==> config.mk <==
export PLATFORM = ihp-sg13g2
export DESIGN_NAME = mem_port_arbiter
export DESIGN_NICKNAME = d
export VERILOG_FILES = /design/src/rtl/pulpus_arb_pkg.sv /design/src/rtl/arb_timeout_cnt.sv /design/src/rtl/mem_port_arbiter.sv
export SDC_FILE = /design/constraint.sdc
export NUM_CORES = 1
export LEC_CHECK = 0
export ABC_AREA = 1
export BUFFER_PORTS_ARGS = -buffer_cell sg13g2_buf_2
export CORE_MARGIN = 24
export CORE_UTILIZATION = 39
export DETAILED_ROUTE_END_ITERATION = 10
export GPL_ROUTABILITY_DRIVEN = 1
export GPL_TIMING_DRIVEN = 0
export PLACE_DENSITY = 0.89
export SYNTH_ARGS = -nofsm -noshare
export SYNTH_HDL_FRONTEND = slang
export SYNTH_HIERARCHICAL = 1
export SYNTH_SLANG_ARGS = --single-unit
==> constraint.sdc <==
create_clock -name clk -period 3.5 [get_ports clk]
set_input_delay 0.7 -clock clk [delete_from_list [all_inputs] [get_ports clk]]
set_output_delay 0.7 -clock clk [all_outputs]
set_load 0.01 [all_outputs]
==> src/rtl/pulpus_arb_pkg.sv <==
// pulpus_arb_pkg: shared FSM states, owner encoding and error bit indices for the memory port arbiter
package pulpus_arb_pkg;
  typedef enum logic [1:0] {IDLE, WAIT_GNT, WAIT_RVALID} state_e;
  typedef enum logic {OWN_INSTR = 1'b0, OWN_DATA = 1'b1} owner_e;
  localparam int ERR_STRAY = 0;
  localparam int ERR_TIMEOUT = 1;
endpackage

==> src/rtl/arb_timeout_cnt.sv <==
// arb_timeout_cnt: response watchdog, counts enabled cycles since clear and flags when TIMEOUT is reached
module arb_timeout_cnt #(
  parameter int TIMEOUT = 255
) (
  input  logic clk,
  input  logic res,
  input  logic clear,
  input  logic enable,
  output logic expired
);
  localparam int W = TIMEOUT > 0 ? $clog2(TIMEOUT + 1) : 1;
  logic [W-1:0] cnt_q, cnt_d;
  assign expired = (TIMEOUT > 0) && (cnt_q == W'(TIMEOUT));
  always_comb cnt_d = clear ? '0 : (enable && !expired) ? cnt_q + 1'b1 : cnt_q;
  always_ff @(posedge clk) begin
    if (res) cnt_q <= '0;
    else cnt_q <= cnt_d;
  end
endmodule

==> src/rtl/mem_port_arbiter.sv <==
// mem_port_arbiter: shares one memory port between instruction and data ports, one transaction in flight
module mem_port_arbiter
  import pulpus_arb_pkg::*;
#(
  parameter bit RR_EN = 1'b1,
  parameter int TIMEOUT = 255
) (
  input  logic        clk,
  input  logic        res,
  input  logic        instr_req,
  input  logic [31:0] instr_adr,
  output logic        instr_gnt,
  output logic        instr_r_valid,
  output logic [31:0] instr_read,
  input  logic        data_req,
  input  logic [31:0] data_adr,
  input  logic        data_write_enable,
  input  logic [31:0] data_write,
  output logic        data_gnt,
  output logic        data_r_valid,
  output logic [31:0] data_read,
  output logic        mem_req,
  output logic [31:0] mem_adr,
  output logic        mem_we,
  output logic [31:0] mem_wdata,
  input  logic        mem_gnt,
  input  logic        mem_r_valid,
  input  logic [31:0] mem_rdata,
  output logic [1:0]  err
);
  state_e state_q, state_d;
  owner_e owner_q, owner_d, last_q, last_d, winner, cur;
  logic [1:0] err_q, err_d;
  logic any_req, take, resp, tmo, done, expired;

  arb_timeout_cnt #(.TIMEOUT(TIMEOUT)) u_wdog (
    .clk    (clk),
    .res    (res),
    .clear  (take),
    .enable (state_q == WAIT_RVALID),
    .expired(expired)
  );

  // In IDLE the live winner drives the port; afterwards the locked owner does.
  always_comb begin
    any_req = instr_req | data_req;
    winner = (instr_req && data_req)
           ? (RR_EN ? ((last_q == OWN_INSTR) ? OWN_DATA : OWN_INSTR) : OWN_DATA)
           : (data_req ? OWN_DATA : OWN_INSTR);
    cur = (state_q == IDLE) ? winner : owner_q;
    mem_req = !res && ((state_q == IDLE && any_req) || state_q == WAIT_GNT);
    take = mem_req && mem_gnt;
    resp = state_q == WAIT_RVALID && mem_r_valid;
    tmo = state_q == WAIT_RVALID && expired && !mem_r_valid;
    done = resp || tmo;
    owner_d = (state_q == IDLE && any_req) ? winner : owner_q;
    last_d = take ? cur : last_q;
    state_d = done ? IDLE
            : take ? WAIT_RVALID
            : (state_q == IDLE && any_req) ? WAIT_GNT
            : state_q;
    err_d = err_q;
    err_d[ERR_STRAY] = err_q[ERR_STRAY] | (mem_r_valid && state_q != WAIT_RVALID);
    err_d[ERR_TIMEOUT] = err_q[ERR_TIMEOUT] | tmo;
  end

  always_comb begin
    mem_adr = (cur == OWN_DATA) ? data_adr : instr_adr;
    mem_we = mem_req && cur == OWN_DATA && data_write_enable;
    mem_wdata = (cur == OWN_DATA) ? data_write : '0;
    instr_gnt = take && cur == OWN_INSTR;
    data_gnt = take && cur == OWN_DATA;
    instr_r_valid = !res && done && owner_q == OWN_INSTR;
    data_r_valid = !res && done && owner_q == OWN_DATA;
    instr_read = (!res && tmo && owner_q == OWN_INSTR) ? '0 : mem_rdata;
    data_read = (!res && tmo && owner_q == OWN_DATA) ? '0 : mem_rdata;
    err = err_q;
  end

  always_ff @(posedge clk) begin
    if (res) begin
      state_q <= IDLE;
      owner_q <= OWN_INSTR;
      last_q <= OWN_INSTR;
      err_q <= 2'b00;
    end else begin
      state_q <= state_d;
      owner_q <= owner_d;
      last_q <= last_d;
      err_q <= err_d;
    end
  end
endmodule
# Yosys cells after proc, flatten, opt, wreduce, memory -nomap -nowiden
# Cells that the tools add are included.
dict set report totals {
  out_inout_bits 136
  inputBits 135
  wordCells 55
  ff_bits 14
}
dict set report op_classes {
  bitwise 5
  n_addsub 1
  n_mux 10
  n_eq_ne 4
  reduce_logical 29
}
# operator n
set ops {}
lappend ops {{2-to-1 mux 32 bit} 4}
lappend ops {{logical AND 1 bit} 19}
lappend ops {{adder 8 x 1 -> 8 bit, second input constant} 1}
lappend ops {{equality test 8 bit, second input constant} 1}
lappend ops {{2-to-1 mux 1 bit} 4}
lappend ops {{2-to-1 mux 2 bit} 2}
lappend ops {{OR reduction 2 bit} 2}
lappend ops {{zero test 1 bit} 3}
lappend ops {{bitwise OR 1 bit} 3}
lappend ops {{OR reduction 3 bit} 1}
lappend ops {{equality test 2 x 1 -> 1 bit, second input constant} 1}
lappend ops {{equality test 2 bit, second input constant} 1}
lappend ops {{zero test 2 bit} 1}
lappend ops {{logical OR 1 bit} 2}
lappend ops {{inequality test 2 bit, second input constant} 1}
lappend ops {{inverter 1 bit} 2}
lappend ops {{nonzero test 2 bit} 1}

# Longest topological paths before layout
# Gate-level depths: netlist of the first run.
dict set report depth {
  ltp_word 6
  mapped_depth 8
}

# Hierarchy
# Netlist of the first run, hierarchy kept.
# mod cells_each instances area_each_um2 seq_area_each_um2
set modules_own_cells {}
lappend modules_own_cells {mem_port_arbiter 292 1 2621.8 293.9}
lappend modules_own_cells {arb_timeout_cnt 56 1 796.5 391.9}

# Worst setup path before layout of the first run
# No wires, ideal clock.
dict set report synth_path {
  kind {input-to-output}
  start {input res}
  end {output instr_read[10]}
  path_stages 5
  t_arrival_ps 1336
  slack_ps 1464
  required_ps 2800
  n_path_buf 1
  path_cell_list {inv_1 > nand4_1 > nor2_2 > buf_8 > nor2_1}
}
dict set report synth_via {
  elab_chain_cells 4
}
# item line
set synth_rtl {}
lappend synth_rtl {{from (decl)} mem_port_arbiter.sv:9} ;# input logic res,
lappend synth_rtl {{zero test 1 bit} mem_port_arbiter.sv:75} ;# instr_read = (!res && tmo && owner_q == OWN_INSTR) ? '0 : mem_rdata;
lappend synth_rtl {{logical AND 1 bit (2 in series)} mem_port_arbiter.sv:75}
lappend synth_rtl {{2-to-1 mux 32 bit} mem_port_arbiter.sv:75}
lappend synth_rtl {{to (decl)} mem_port_arbiter.sv:14} ;# output logic [31:0] instr_read,
# No other way between the ends.

# Worst setup path in the final report of the first run
dict set report layout_path {
  start {register u_wdog.cnt_q[0]}
  end {output data_read[30]}
}
dict set report layout_via {
  elab_chain_cells 6
}
# item line
set layout_rtl {}
lappend layout_rtl {{from (decl)} arb_timeout_cnt.sv:12} ;# logic [W-1:0] cnt_q, cnt_d;
lappend layout_rtl {{from (signal assigned)} arb_timeout_cnt.sv:17} ;# else cnt_q <= cnt_d;
lappend layout_rtl {{equality test 8 bit} arb_timeout_cnt.sv:13} ;# assign expired = (TIMEOUT > 0) && (cnt_q == W'(TIMEOUT));
lappend layout_rtl {{via expired} mem_port_arbiter.sv:34} ;# logic any_req, take, resp, tmo, done, expired;
lappend layout_rtl {{logical AND 1 bit (2 in series)} mem_port_arbiter.sv:54} ;# tmo = state_q == WAIT_RVALID && expired && !mem_r_valid;
lappend layout_rtl {{logical AND 1 bit (2 in series)} mem_port_arbiter.sv:76} ;# data_read = (!res && tmo && owner_q == OWN_DATA) ? '0 : mem_rdata;
lappend layout_rtl {{2-to-1 mux 32 bit} mem_port_arbiter.sv:76}
lappend layout_rtl {{to (decl)} mem_port_arbiter.sv:21} ;# output logic [31:0] data_read,
# The timed path passes the listed nets, and every way through them passes these cells.

==> summary.txt, run 1 <==
Run status
  • Outcome: complete, no violations

Clock tree
  • Clock-pin slew on the worst setup and hold paths: 50 ps
  • Total CTS buffers: 3
  • # Post-CTS Setup Buffers: 0
  • Worst-Skew Late Latency: 180 ps
  • Hold buffers post-CTS: 0
  • H-tree depth: 1
  • CTS Root Buffer Type: buf_4
  • PostCTS Resize Cnt: 0
  • CTS tree: built
  • Maximum clock path buffer count: 2
  • Num Clock Sinks: 14

Timing
  • Slew HR: 84.8%
  • Min Hold Slack: 295 ps
  • Min Tclk post-route: 2850 ps
  • Setup TNS: 0 ps
  • Endpoints failing setup: 0
  • Post-route clock period utilization: 81.5%
  • Slew @ Worst Pin: 382 ps
  • Final hold vios: 0
  • RSZ-0062 raised after global routing: no
  • Fin. max-slew vios: 0
  • Pins over their fanout limit: 0
  • Fmax: 0.351 GHz
  • Clock skew: 3.18 ps

Synth
  • Cells after synthesis: 348
  • Fraction of synthesized area in multiplexers: 0%
  • Register area share after synthesis: 20.1%
  • Post-Syn Area: 3420 µm²
  • Compound-cell area share of the yosys netlist: 12.5%
  • XOR/XNOR Fraction of Synth Area: 1.27%
  • Unique cell type count in the Yosys netlist: 23
  • Ys Warns: 4
  • FF+latch count, synth: 14
  • Simple-gate share of the synthesized area: 44.6%
  • Syn_area_per_cell: 9.82 µm²
  • Largest family of logic cells by synthesized area: simple AND/OR/NAND/NOR gates

Worst setup path
  • Worst Reg-to-Reg Cells: 6
  • Critical path endpoint: data_read[30]
  • Max stage delay on crit path: 350 ps
  • Crit-path max FO: 8
  • Crit path buf inv count: 4
  • Critical Path RT: 2800 ps
  • CP startpoint: u_wdog/cnt_q[0]
  • Slowest CP cell: nand4_1
  • FF-to-FF Start: u_wdog/cnt_q[0]
  • Crit Path Class: reg2out
  • Critical path launch point type: register
  • FF-to-FF End: err[1]
  • R2R setup slack: 2110 ps
  • Critical path cell sequence: nand2_2 > nor3_2 > nand4_1 > inv_1 > nand4_1 > nor2_2 > buf_8 > buf_1 > nor2_2 > buf_2
  • CP Capture Type: primary output
  • Critical Path Stages: 10
  • Worst path top cell family by delay: simple AND/OR/NAND/NOR gates
  • CP arrival: 2150 ps

Placement
  • Routability cong.: 0.677
  • Port bufs: 270
  • Placed cell areas: 6080 µm²
  • Dpl hpwl: 15.8 mm

Route
  • Metal4 WL: 514 µm
  • Via/cell ratio: 4.83
  • Routed WL: 17.3 mm
  • 1st-iter DRT viols: 274
  • Pre-antenna DRT Iters: 5
  • DRT Metal2 WL: 7.65 mm
  • Vias: 3140
  • Routed wl Metal3: 9.13 mm
  • Post-DR wirelength/cell: 26.7 µm
  • Post-route antenna net violation count: 0
  • # DRC: 0

Floorplan
  • Die Area: 20100 µm²
  • TAP cells: 0
  • I/O Pins: 271
  • Starting Density: 40.3%
  • Die Wd: 142 µm
  • Die H: 142 µm
  • Row count: 24
  • Core ar.: 8490 µm²

Finish
  • Multi-input gate area: 1990 µm²
  • Post-route cell area: 6120 µm²
  • Filler cell count: 440
  • Ant diodes: 0
  • Share of layout cells above drive strength 1: 49.1%
  • Layout net count: 787
  • P&R area growth vs syn: 79.1%
  • Register Area: 686 µm²

Power and ir drop
  • Worst vdd ir: 1.12 mV
  • Pleak: 198 nW
  • Cell Pwr Density: 98.5 nW/µm²

Worst hold path
  • Hold Crit Class: reg2reg
  • Hold Crit Depth: 2

GRT
  • First-pass GRT wire length: 23.8 mm
  • Grt total ovfl: 0
  • Largest net degree at the start of global routing: 9
  • Initial antenna violation count: 0
  • GRT Total Usage: 11.0%
  • Vias in the first global route: 3157

Job
  • Max cap viols: 0
worst min-delay path by stage:
stage / start / end
after CTS: err[0] / err[0]
after global placement: err[0] / err[0]
after floorplan: u_wdog/cnt_q[3] / u_wdog/cnt_q[3]
after detailed placement: err[0] / err[0]
final: err[0] / err[0]
after global routing: err[0] / err[0]
cells in the final DEF, fill, tap and decap left out:
cell type | synthesis | final
buf_2 | 8 | 278
nor3_1 | 1 | 1
and3_1 | 1 | 1
nand2_1 | 49 | 49
nand3_1 | 7 | 7
xnor2_1 | 3 | 3
nand2_2 | 2 | 2
and2_1 | 32 | 32
inv_1 | 82 | 82
o21ai_1 | 37 | 37
nor3_2 | 1 | 1
tiehi | 2 | 14
buf_8 | 7 | 7
nand4_1 | 2 | 2
buf_1 | 0 | 17
buf_4 | 2 | 5
dfrbpq_1 | 14 | 14
nor2_2 | 25 | 25
nor4_1 | 1 | 1
nor2b_1 | 2 | 2
nand2b_1 | 2 | 2
nor2_1 | 57 | 57
a21oi_1 | 10 | 10
inv_4 | 1 | 1
power breakdown:
| group | switching, mW | total (mW) | internal (mW) |
|---|---|---|---|
| logic | 0.161 | 0.311 | 0.150 |
| registers | 0.00330 | 0.225 | 0.222 |
| clock network | 0.0348 | 0.0666 | 0.0317 |
area by class of cell:
cell class	count	share of cell area (%)
repair buffers	287	42.0
multi-input cells	232	32.6
flip-flops and latches	14	11.2
inverters	83	7.47
plain buffers	17	4.36
tie cells	14	1.66
clock buffers	3	0.711
worst register-to-register path, stage delays in order, from the launching register on:
cell and delay, ps:
dfrbpq_1 230, nand2_2 110, nor3_2 120, nand4_1 350
inv_1 120, nand4_1 250, o21ai_1 80
metrics by stage:
step / setup WS [ps] / cells / util, % / power (mW)
floorplan: 1460 / 360 / - / 0.359
global placement: 1130 / 630 / 70.1 / 0.522
detailed placement: 860 / 647 / 71.6 / 0.536
CTS: 684 / 650 / 72.1 / 0.602
global route: 431 / 650 / 72.1 / 0.635
finish: 648 / 650 / 72.1 / 0.603
kinds of logic (layout without fill, tap and decap cells):
group / after synthesis / in the layout
AOI/OAI and AO/OA: 47 / 47
xor gates and xnor gates: 3 / 3
buffers and inverters: 100 / 390
DFF: 14 / 14
other: 2 / 14
and+or+nand+nor: 182 / 182
state kept, by name, summed over array words and instances (netlist names):
| name | flops |
|---|---|
| u_wdog/cnt_q | 8 |
| err | 2 |
| state_q | 2 |
| last_q | 1 |
| owner_q | 1 |
Yosys cell counts:
cell / n / share of area (%)
a21oi_1: 10 / 2.7
and2_1: 32 / 8.5
and3_1: 1 / 0.37
buf_2: 8 / 2.1
buf_4: 2 / 0.85
buf_8: 7 / 4.8
dfrbpq_1: 14 / 20
inv_1: 82 / 13
inv_4: 1 / 0.32
nand2_1: 49 / 10
nand2_2: 2 / 0.64
nand2b_1: 2 / 0.53
nand3_1: 7 / 1.9
nand4_1: 2 / 0.64
nor2_1: 57 / 12
nor2_2: 25 / 8.0
nor2b_1: 2 / 0.53
nor3_1: 1 / 0.27
nor3_2: 1 / 0.48
nor4_1: 1 / 0.32
o21ai_1: 37 / 9.8
tiehi: 2 / 0.42
xnor2_1: 3 / 1.3
routing by layer:
| metal | global-route usage [%] | part of all wire [%] | vias up |
|---|---|---|---|
| Metal2 | 24.2 | 44 | 1417 |
| Metal4 | 0.0703 | 3.0 | 2 |
| Metal5 | 0 | 0.17 | - |
| Metal1 | - | - | 1614 |
| Metal3 | 20.2 | 53 | 107 |
(Power assumes the default switching activity.)
==> inputs of run 2 (changes only) <==
--- a/config.mk
+++ b/config.mk
@@ -8,11 +8,11 @@
 export ABC_AREA = 1
 export BUFFER_PORTS_ARGS = -buffer_cell sg13g2_buf_2
 export CORE_MARGIN = 24
-export CORE_UTILIZATION = 39
+export CORE_UTILIZATION = 32
 export DETAILED_ROUTE_END_ITERATION = 10
 export GPL_ROUTABILITY_DRIVEN = 1
 export GPL_TIMING_DRIVEN = 0
-export PLACE_DENSITY = 0.89
+export PLACE_DENSITY = 0.78
 export SYNTH_ARGS = -nofsm -noshare
 export SYNTH_HDL_FRONTEND = slang
 export SYNTH_HIERARCHICAL = 1
==> constraint.sdc (replaced) <==
create_clock -name clk -period 2.6 [get_ports clk]
set_input_delay 0.52 -clock clk [delete_from_list [all_inputs] [get_ports clk]]
set_output_delay 0.52 -clock clk [all_outputs]
set_load 0.01 [all_outputs]
==> run 2 against run 1 <==
  * Hold slack got worse by 3.2 ps
  * Highest routed layer is now Metal4
  * Via count fell by 3.4%
  * Largest power group unchanged
  * Critical endpoint is now data_read[2]
  * Final cell count rose by 0.15%
  * Clock power rose by 33%
  * Die area rose by 14%
  * Sequential share of layout area barely moved
  * Clock-buffer cell count did not move
  * Worst setup slack got worse by 440 ps
  * Non-clock buffer count rose by 1
==> summary.txt, run 2 (same netlist as run 1, synthesis figures left out) <==
Run status
  • Outcome: complete, no violations

Worst setup path
  • CP arrival: 1870 ps
  • R2R setup slack: 1450 ps
  • Critical path launch point type: register
  • CP Capture Type: primary output
  • FF-to-FF Start: state_q[1]
  • Crit-path max FO: 8
  • Crit Path Class: reg2out
  • Critical Path RT: 2080 ps
  • Critical path cell sequence: inv_1 > nor3_2 > nand4_1 > inv_1 > nand4_1 > nor2_2 > buf_8 > buf_1 > nor2_2 > buf_2
  • Slowest CP cell: nand4_1
  • Max stage delay on crit path: 240 ps
  • FF-to-FF End: last_q
  • Worst Reg-to-Reg Cells: 8

Worst hold path
  • Worst hold start: err[0]
  • Hold path endpoint: err[0]
  • Hold Crit Depth: 2
  • Hold Crit Class: reg2reg

Timing
  • RSZ-0062 raised after global routing: no
  • Setup TNS: 0 ps
  • Fmax: 0.418 GHz
  • Endpoints failing setup: 0
  • Min Tclk post-route: 2390 ps
  • Post-route clock period utilization: 92.0%
  • Slew HR: 89.7%
  • Pins over their fanout limit: 0
  • Clock skew: 2.95 ps
  • Slew @ Worst Pin: 257 ps
  • Fin. max-slew vios: 0
  • Final hold vios: 0

Power and ir drop
  • Pleak: 291 nW
  • Cell Pwr Density: 132 nW/µm²
  • Worst vdd ir: 1.92 mV

GRT
  • Vias in the first global route: 3074
  • First-pass GRT wire length: 24.2 mm
  • Initial antenna violation count: 0
  • Largest net degree at the start of global routing: 11
  • Grt total ovfl: 0
  • GRT Total Usage: 9.54%

Clock tree
  • CTS Root Buffer Type: buf_4
  • Worst-Skew Late Latency: 180 ps
  • Total CTS buffers: 3
  • Clock-pin slew on the worst setup and hold paths: 50 ps
  • Hold buffers post-CTS: 0
  • H-tree depth: 1
  • Maximum clock path buffer count: 2
  • CTS tree: built
  • Num Clock Sinks: 14

Route
  • Post-DR wirelength/cell: 26.3 µm
  • 1st-iter DRT viols: 172
  • Pre-antenna DRT Iters: 4
  • Via/cell ratio: 4.66
  • Vias: 3032
  • # DRC: 0
  • Post-route antenna net violation count: 0
  • Routed WL: 17.1 mm

Floorplan
  • Row count: 26
  • I/O Pins: 271
  • Starting Density: 33.7%
  • Die Area: 22900 µm²
  • Core ar.: 10100 µm²
  • TAP cells: 0
  • Die Wd: 151 µm
  • Die H: 151 µm

Finish
  • Reg with most FFs: u_wdog/cnt_q
  • Largest register FFs: 8
  • Most frequent cells in the layout: 278 x buf_2, 82 x inv_1, 57 x nor2_1
  • Layout net count: 788
  • Commonest non-fill, non-tap cell in the layout: buf_2
  • Share of layout cells above drive strength 1: 49.0%
  • P&R area growth vs syn: 79.3%
  • Ant diodes: 0
  • Post-route cell area: 6130 µm²

Placement
  • Placed cell areas: 6060 µm²
  • Port bufs: 270
  • Routability cong.: 0.675
  • Dpl hpwl: 15.7 mm

Job
  • Max cap viols: 0
run 2: repair_timing:
item / in CTS / in global routing
endpoints found under the hold margin: 0 / 0
endpoints found under the setup margin: 8 / 0
resized for setup: 0 / 0
setup buffers: 1 / 0
run 2: worst max path at each step:
stage	slack (ps)	startpoint	depth (start not counted)	end
6_report	210	u_wdog/cnt_q[2]	10	data_read[2]
2_1_floorplan	790	u_wdog/cnt_q[0]	8	instr_read[10]
3_3_place_gp	510	u_wdog/cnt_q[0]	9	instr_read[27]
4_1_cts	220	u_wdog/cnt_q[2]	10	data_read[2]
3_5_place_dp	200	u_wdog/cnt_q[2]	10	data_read[2]
5_1_grt	5	u_wdog/cnt_q[2]	10	data_read[24]
run 2: where the power goes:
part | total [mW] | switching, mW | internal (mW)
clock network | 0.0884 | 0.0456 | 0.0427
logic | 0.416 | 0.214 | 0.202
registers | 0.303 | 0.00456 | 0.299
run 2: area by class of cell:
type / instances / area (µm²)
fill: 601 / 4010
timing repair buffer: 288 / 2580
multi-input combinational: 232 / 1990
sequential: 14 / 686
inverter: 83 / 457
buffer: 17 / 267
tie: 14 / 102
clock buffer: 3 / 43.5
run 2: worst max-delay path, delay by kind of cell (launching register included):
kind	cells	cell delay (ps)
buf+inv	5	630
flops	1	220
simple gates	5	850
run 2: metal layers:
metal	share of wire (%)	wire length (µm)	GRT usage, %
Metal3	52	8990	17.7
Metal5	0	0	0
Metal2	46	7850	20.7
Metal4	1.7	288	0
run 2: per-stage QoR:
stage | hold slack, ps | instances | worst slack [ps] | utilization [%] | power [mW]
2_1_floorplan | 276 | 360 | 794 | - | 0.484
3_3_place_gp | 272 | 630 | 505 | 58.7 | 0.704
3_5_place_dp | 283 | 645 | 202 | 59.8 | 0.719
4_1_cts | 299 | 649 | 220 | 60.3 | 0.808
5_1_grt | 315 | 651 | 4.65 | 60.4 | 0.857
6_report | 291 | 651 | 207 | 60.4 | 0.808
==> inputs of run 3 (changes only) <==
--- a/config.mk
+++ b/config.mk
@@ -5,14 +5,13 @@
 export SDC_FILE = /design/constraint.sdc
 export NUM_CORES = 1
 export LEC_CHECK = 0
-export ABC_AREA = 1
 export BUFFER_PORTS_ARGS = -buffer_cell sg13g2_buf_2
 export CORE_MARGIN = 24
-export CORE_UTILIZATION = 32
+export CORE_UTILIZATION = 31
 export DETAILED_ROUTE_END_ITERATION = 10
 export GPL_ROUTABILITY_DRIVEN = 1
 export GPL_TIMING_DRIVEN = 0
-export PLACE_DENSITY = 0.78
+export PLACE_DENSITY = 0.79
 export SYNTH_ARGS = -nofsm -noshare
 export SYNTH_HDL_FRONTEND = slang
 export SYNTH_HIERARCHICAL = 1
==> run 3 against run 2 <==
  * Via count decreased by 14%
  * Combinational power decreased by 6.0%
  * Utilization increased by 1.0 points
  * Clock skew decreased by 2.8 ps
  * Clock-buffer cell count unchanged
  * Sequential power about the same
  * Cell area decreased by 5.0%
  * Critical path depth increased by 1
  * First-iteration DRC count increased by 10%
  * Non-clock buffer count decreased by 3
  * Critical path type is now in2out
==> summary.txt, run 3 <==
Run status
  • Outcome: complete, no violations

Worst setup path
  • CP Capture Type: primary output
  • Critical path cell sequence: buf_2 > inv_1 > a21oi_1 > a21o_1 > buf_1 > buf_4 > buf_1 > buf_8 > buf_1 > mux2_1 > buf_2
  • Worst Reg-to-Reg Cells: 6
  • CP arrival: 1850 ps
  • Max stage delay on crit path: 220 ps
  • Slowest CP cell: buf_1
  • FF-to-FF End: u_wdog/cnt_q[2]
  • Crit-path most repeated cell: buf_1
  • Crit-path max FO: 8
  • FF-to-FF Start: state_q[0]
  • Crit Path Class: in2out
  • R2R setup slack: 1510 ps
  • Critical path launch point type: primary input
  • Critical Path RT: 2080 ps

Worst hold path
  • Hold Crit Class: reg2reg
  • Worst hold start: u_wdog/cnt_q[3]
  • Hold Crit Depth: 1
  • Hold path endpoint: u_wdog/cnt_q[3]

Synth
  • Cell taking the most area after synthesis: dfrbpq_1
  • Unique cell type count in the Yosys netlist: 27
  • Ranking of synthesized cells by area: dfrbpq_1 22%, and2_1 20%, mux2_1 19%, nor2b_1 9.0%, a21oi_1 4.1%
  • Post-synth top cells: 70 x and2_1, 32 x mux2_1, 31 x nor2b_1, 14 x a21oi_1, 14 x dfrbpq_1
  • Cells after synthesis: 239
  • Synth Flop Type: dfrbpq_1
  • Most common cell in the netlist: and2_1
  • Register area share after synthesis: 21.9%
  • Post-Syn Area: 3140 µm²
  • Ys Warns: 4
  • Yosys top cell area share: 21.9%
  • FF+latch count, synth: 14
  • Syn_area_per_cell: 13.1 µm²

Floorplan
  • Die Wd: 149 µm
  • Row count: 25
  • TAP cells: 0
  • Die Area: 22100 µm²
  • Starting Density: 33.1%
  • Core ar.: 9480 µm²
  • Die H: 149 µm
  • I/O Pins: 271

Finish
  • Commonest non-fill, non-tap cell in the layout: buf_2
  • Filler cell count: 545
  • Most frequent cells in the layout: 275 x buf_2, 70 x and2_1, 32 x mux2_1
  • Post-route cell area: 5820 µm²
  • Multi-input gate area: 2130 µm²
  • P&R area growth vs syn: 85.8%
  • Reg with most FFs: u_wdog/cnt_q
  • Largest register FFs: 8
  • Share of layout cells above drive strength 1: 54.5%
  • Ant diodes: 0
  • Register Area: 686 µm²
  • Layout net count: 676

GRT
  • Grt total ovfl: 0
  • Initial antenna violation count: 0
  • Largest net degree at the start of global routing: 9
  • Vias in the first global route: 2713
  • First-pass GRT wire length: 23.1 mm
  • GRT Total Usage: 10.1%

Clock tree
  • CTS Root Buffer Type: buf_4
  • Total CTS buffers: 3
  • H-tree depth: 1
  • PostCTS Resize Cnt: 0
  • Maximum clock path buffer count: 2
  • Hold buffers post-CTS: 0
  • CTS tree: built
  • Worst-Skew Late Latency: 170 ps
  • Clock-pin slew on the worst setup and hold paths: 50 ps
  • Num Clock Sinks: 14
  • # Post-CTS Setup Buffers: 0

Timing
  • Pins over their fanout limit: 0
  • Min Hold Slack: 272 ps
  • Fmax: 0.421 GHz
  • Final hold vios: 0
  • Final WS setup: 226 ps
  • Slew @ Worst Pin: 271 ps
  • Post-route clock period utilization: 91.3%
  • Endpoints failing setup: 0
  • RSZ-0062 raised after global routing: no
  • Min Tclk post-route: 2370 ps
  • Fin. max-slew vios: 0
  • Slew HR: 89.2%
  • Setup TNS: 0 ps
  • Clock skew: 0.176 ps

Route
  • 1st-iter DRT viols: 190
  • Post-DR wirelength/cell: 32.0 µm
  • # DRC: 0
  • Post-route antenna net violation count: 0
  • Via/cell ratio: 4.84
  • Routed WL: 17.2 mm
  • Vias: 2608
  • Pre-antenna DRT Iters: 4

Power and ir drop
  • Worst vdd ir: 1.59 mV
  • Cell Pwr Density: 133 nW/µm²
  • Pleak: 274 nW

Placement
  • Port bufs: 270
  • Routability cong.: 0.702
  • Place WS: 213 ps
  • Placed cell areas: 5780 µm²
  • Dpl hpwl: 15.8 mm

Job
  • Max cap viols: 0
run 3: worst max-delay path by stage:
| stage | endpoint | cells past startpoint | start | slack [ps] |
|---|---|---|---|---|
| floorplan | mem_adr[25] | 7 | data_req | 890 |
| global placement | mem_adr[29] | 9 | data_req | 680 |
| detailed placement | mem_adr[29] | 11 | data_req | 210 |
| CTS | mem_adr[29] | 11 | data_req | 220 |
| global route | mem_adr[29] | 11 | data_req | 100 |
| finish | mem_adr[27] | 11 | data_req | 230 |
run 3: critical path, delay by kind of cell:
family | cells | cell delay (ps)
buf+inv | 8 | 910
compound gates | 2 | 210
mux | 1 | 200
run 3: power by group:
part	total [mW]	switching (mW)	internal (mW)
Clock	0.0831	0.0404	0.0425
Combinational	0.391	0.174	0.217
Sequential	0.302	0.00401	0.298
Total	0.776	0.218	0.558
run 3: cell type report:
class	instances	share of cell area, %
buffer	17	4.42
tie	14	1.74
sequential	14	11.8
timing repair buffer	285	43.9
inverter	8	0.779
multi-input combinational	198	36.6
clock buffer	3	0.748
run 3: stage by stage:
step           std cells  util [%]  total power [mW]
6_report             539      61.4             0.776
5_1_grt              539      61.4             0.818
4_1_cts              539      61.4             0.780
3_5_place_dp         536      61.0             0.697
3_3_place_gp         521      59.8             0.683
2_1_floorplan        251         -             0.479
run 3: logic make-up (layout without fill, tap and decap cells):
logic type,Yosys count,in the layout,share of synthesized area (%)
AO/OA/AOI/OAI,21,21,6.19
other,2,14,0.463
AND/OR/NAND/NOR,145,145,43.3
flip-flops,14,14,21.9
buffers and inverters,25,313,9.66
multiplexers,32,32,18.5
run 3: metal layers:
metal / share of wire (%) / global-route usage (%) / wire [µm]
Metal5: 0 / 0 / 0
Metal4: 1.5 / 0.105 / 258
Metal3: 47 / 17.0 / 8180
Metal2: 51 / 24.0 / 8790
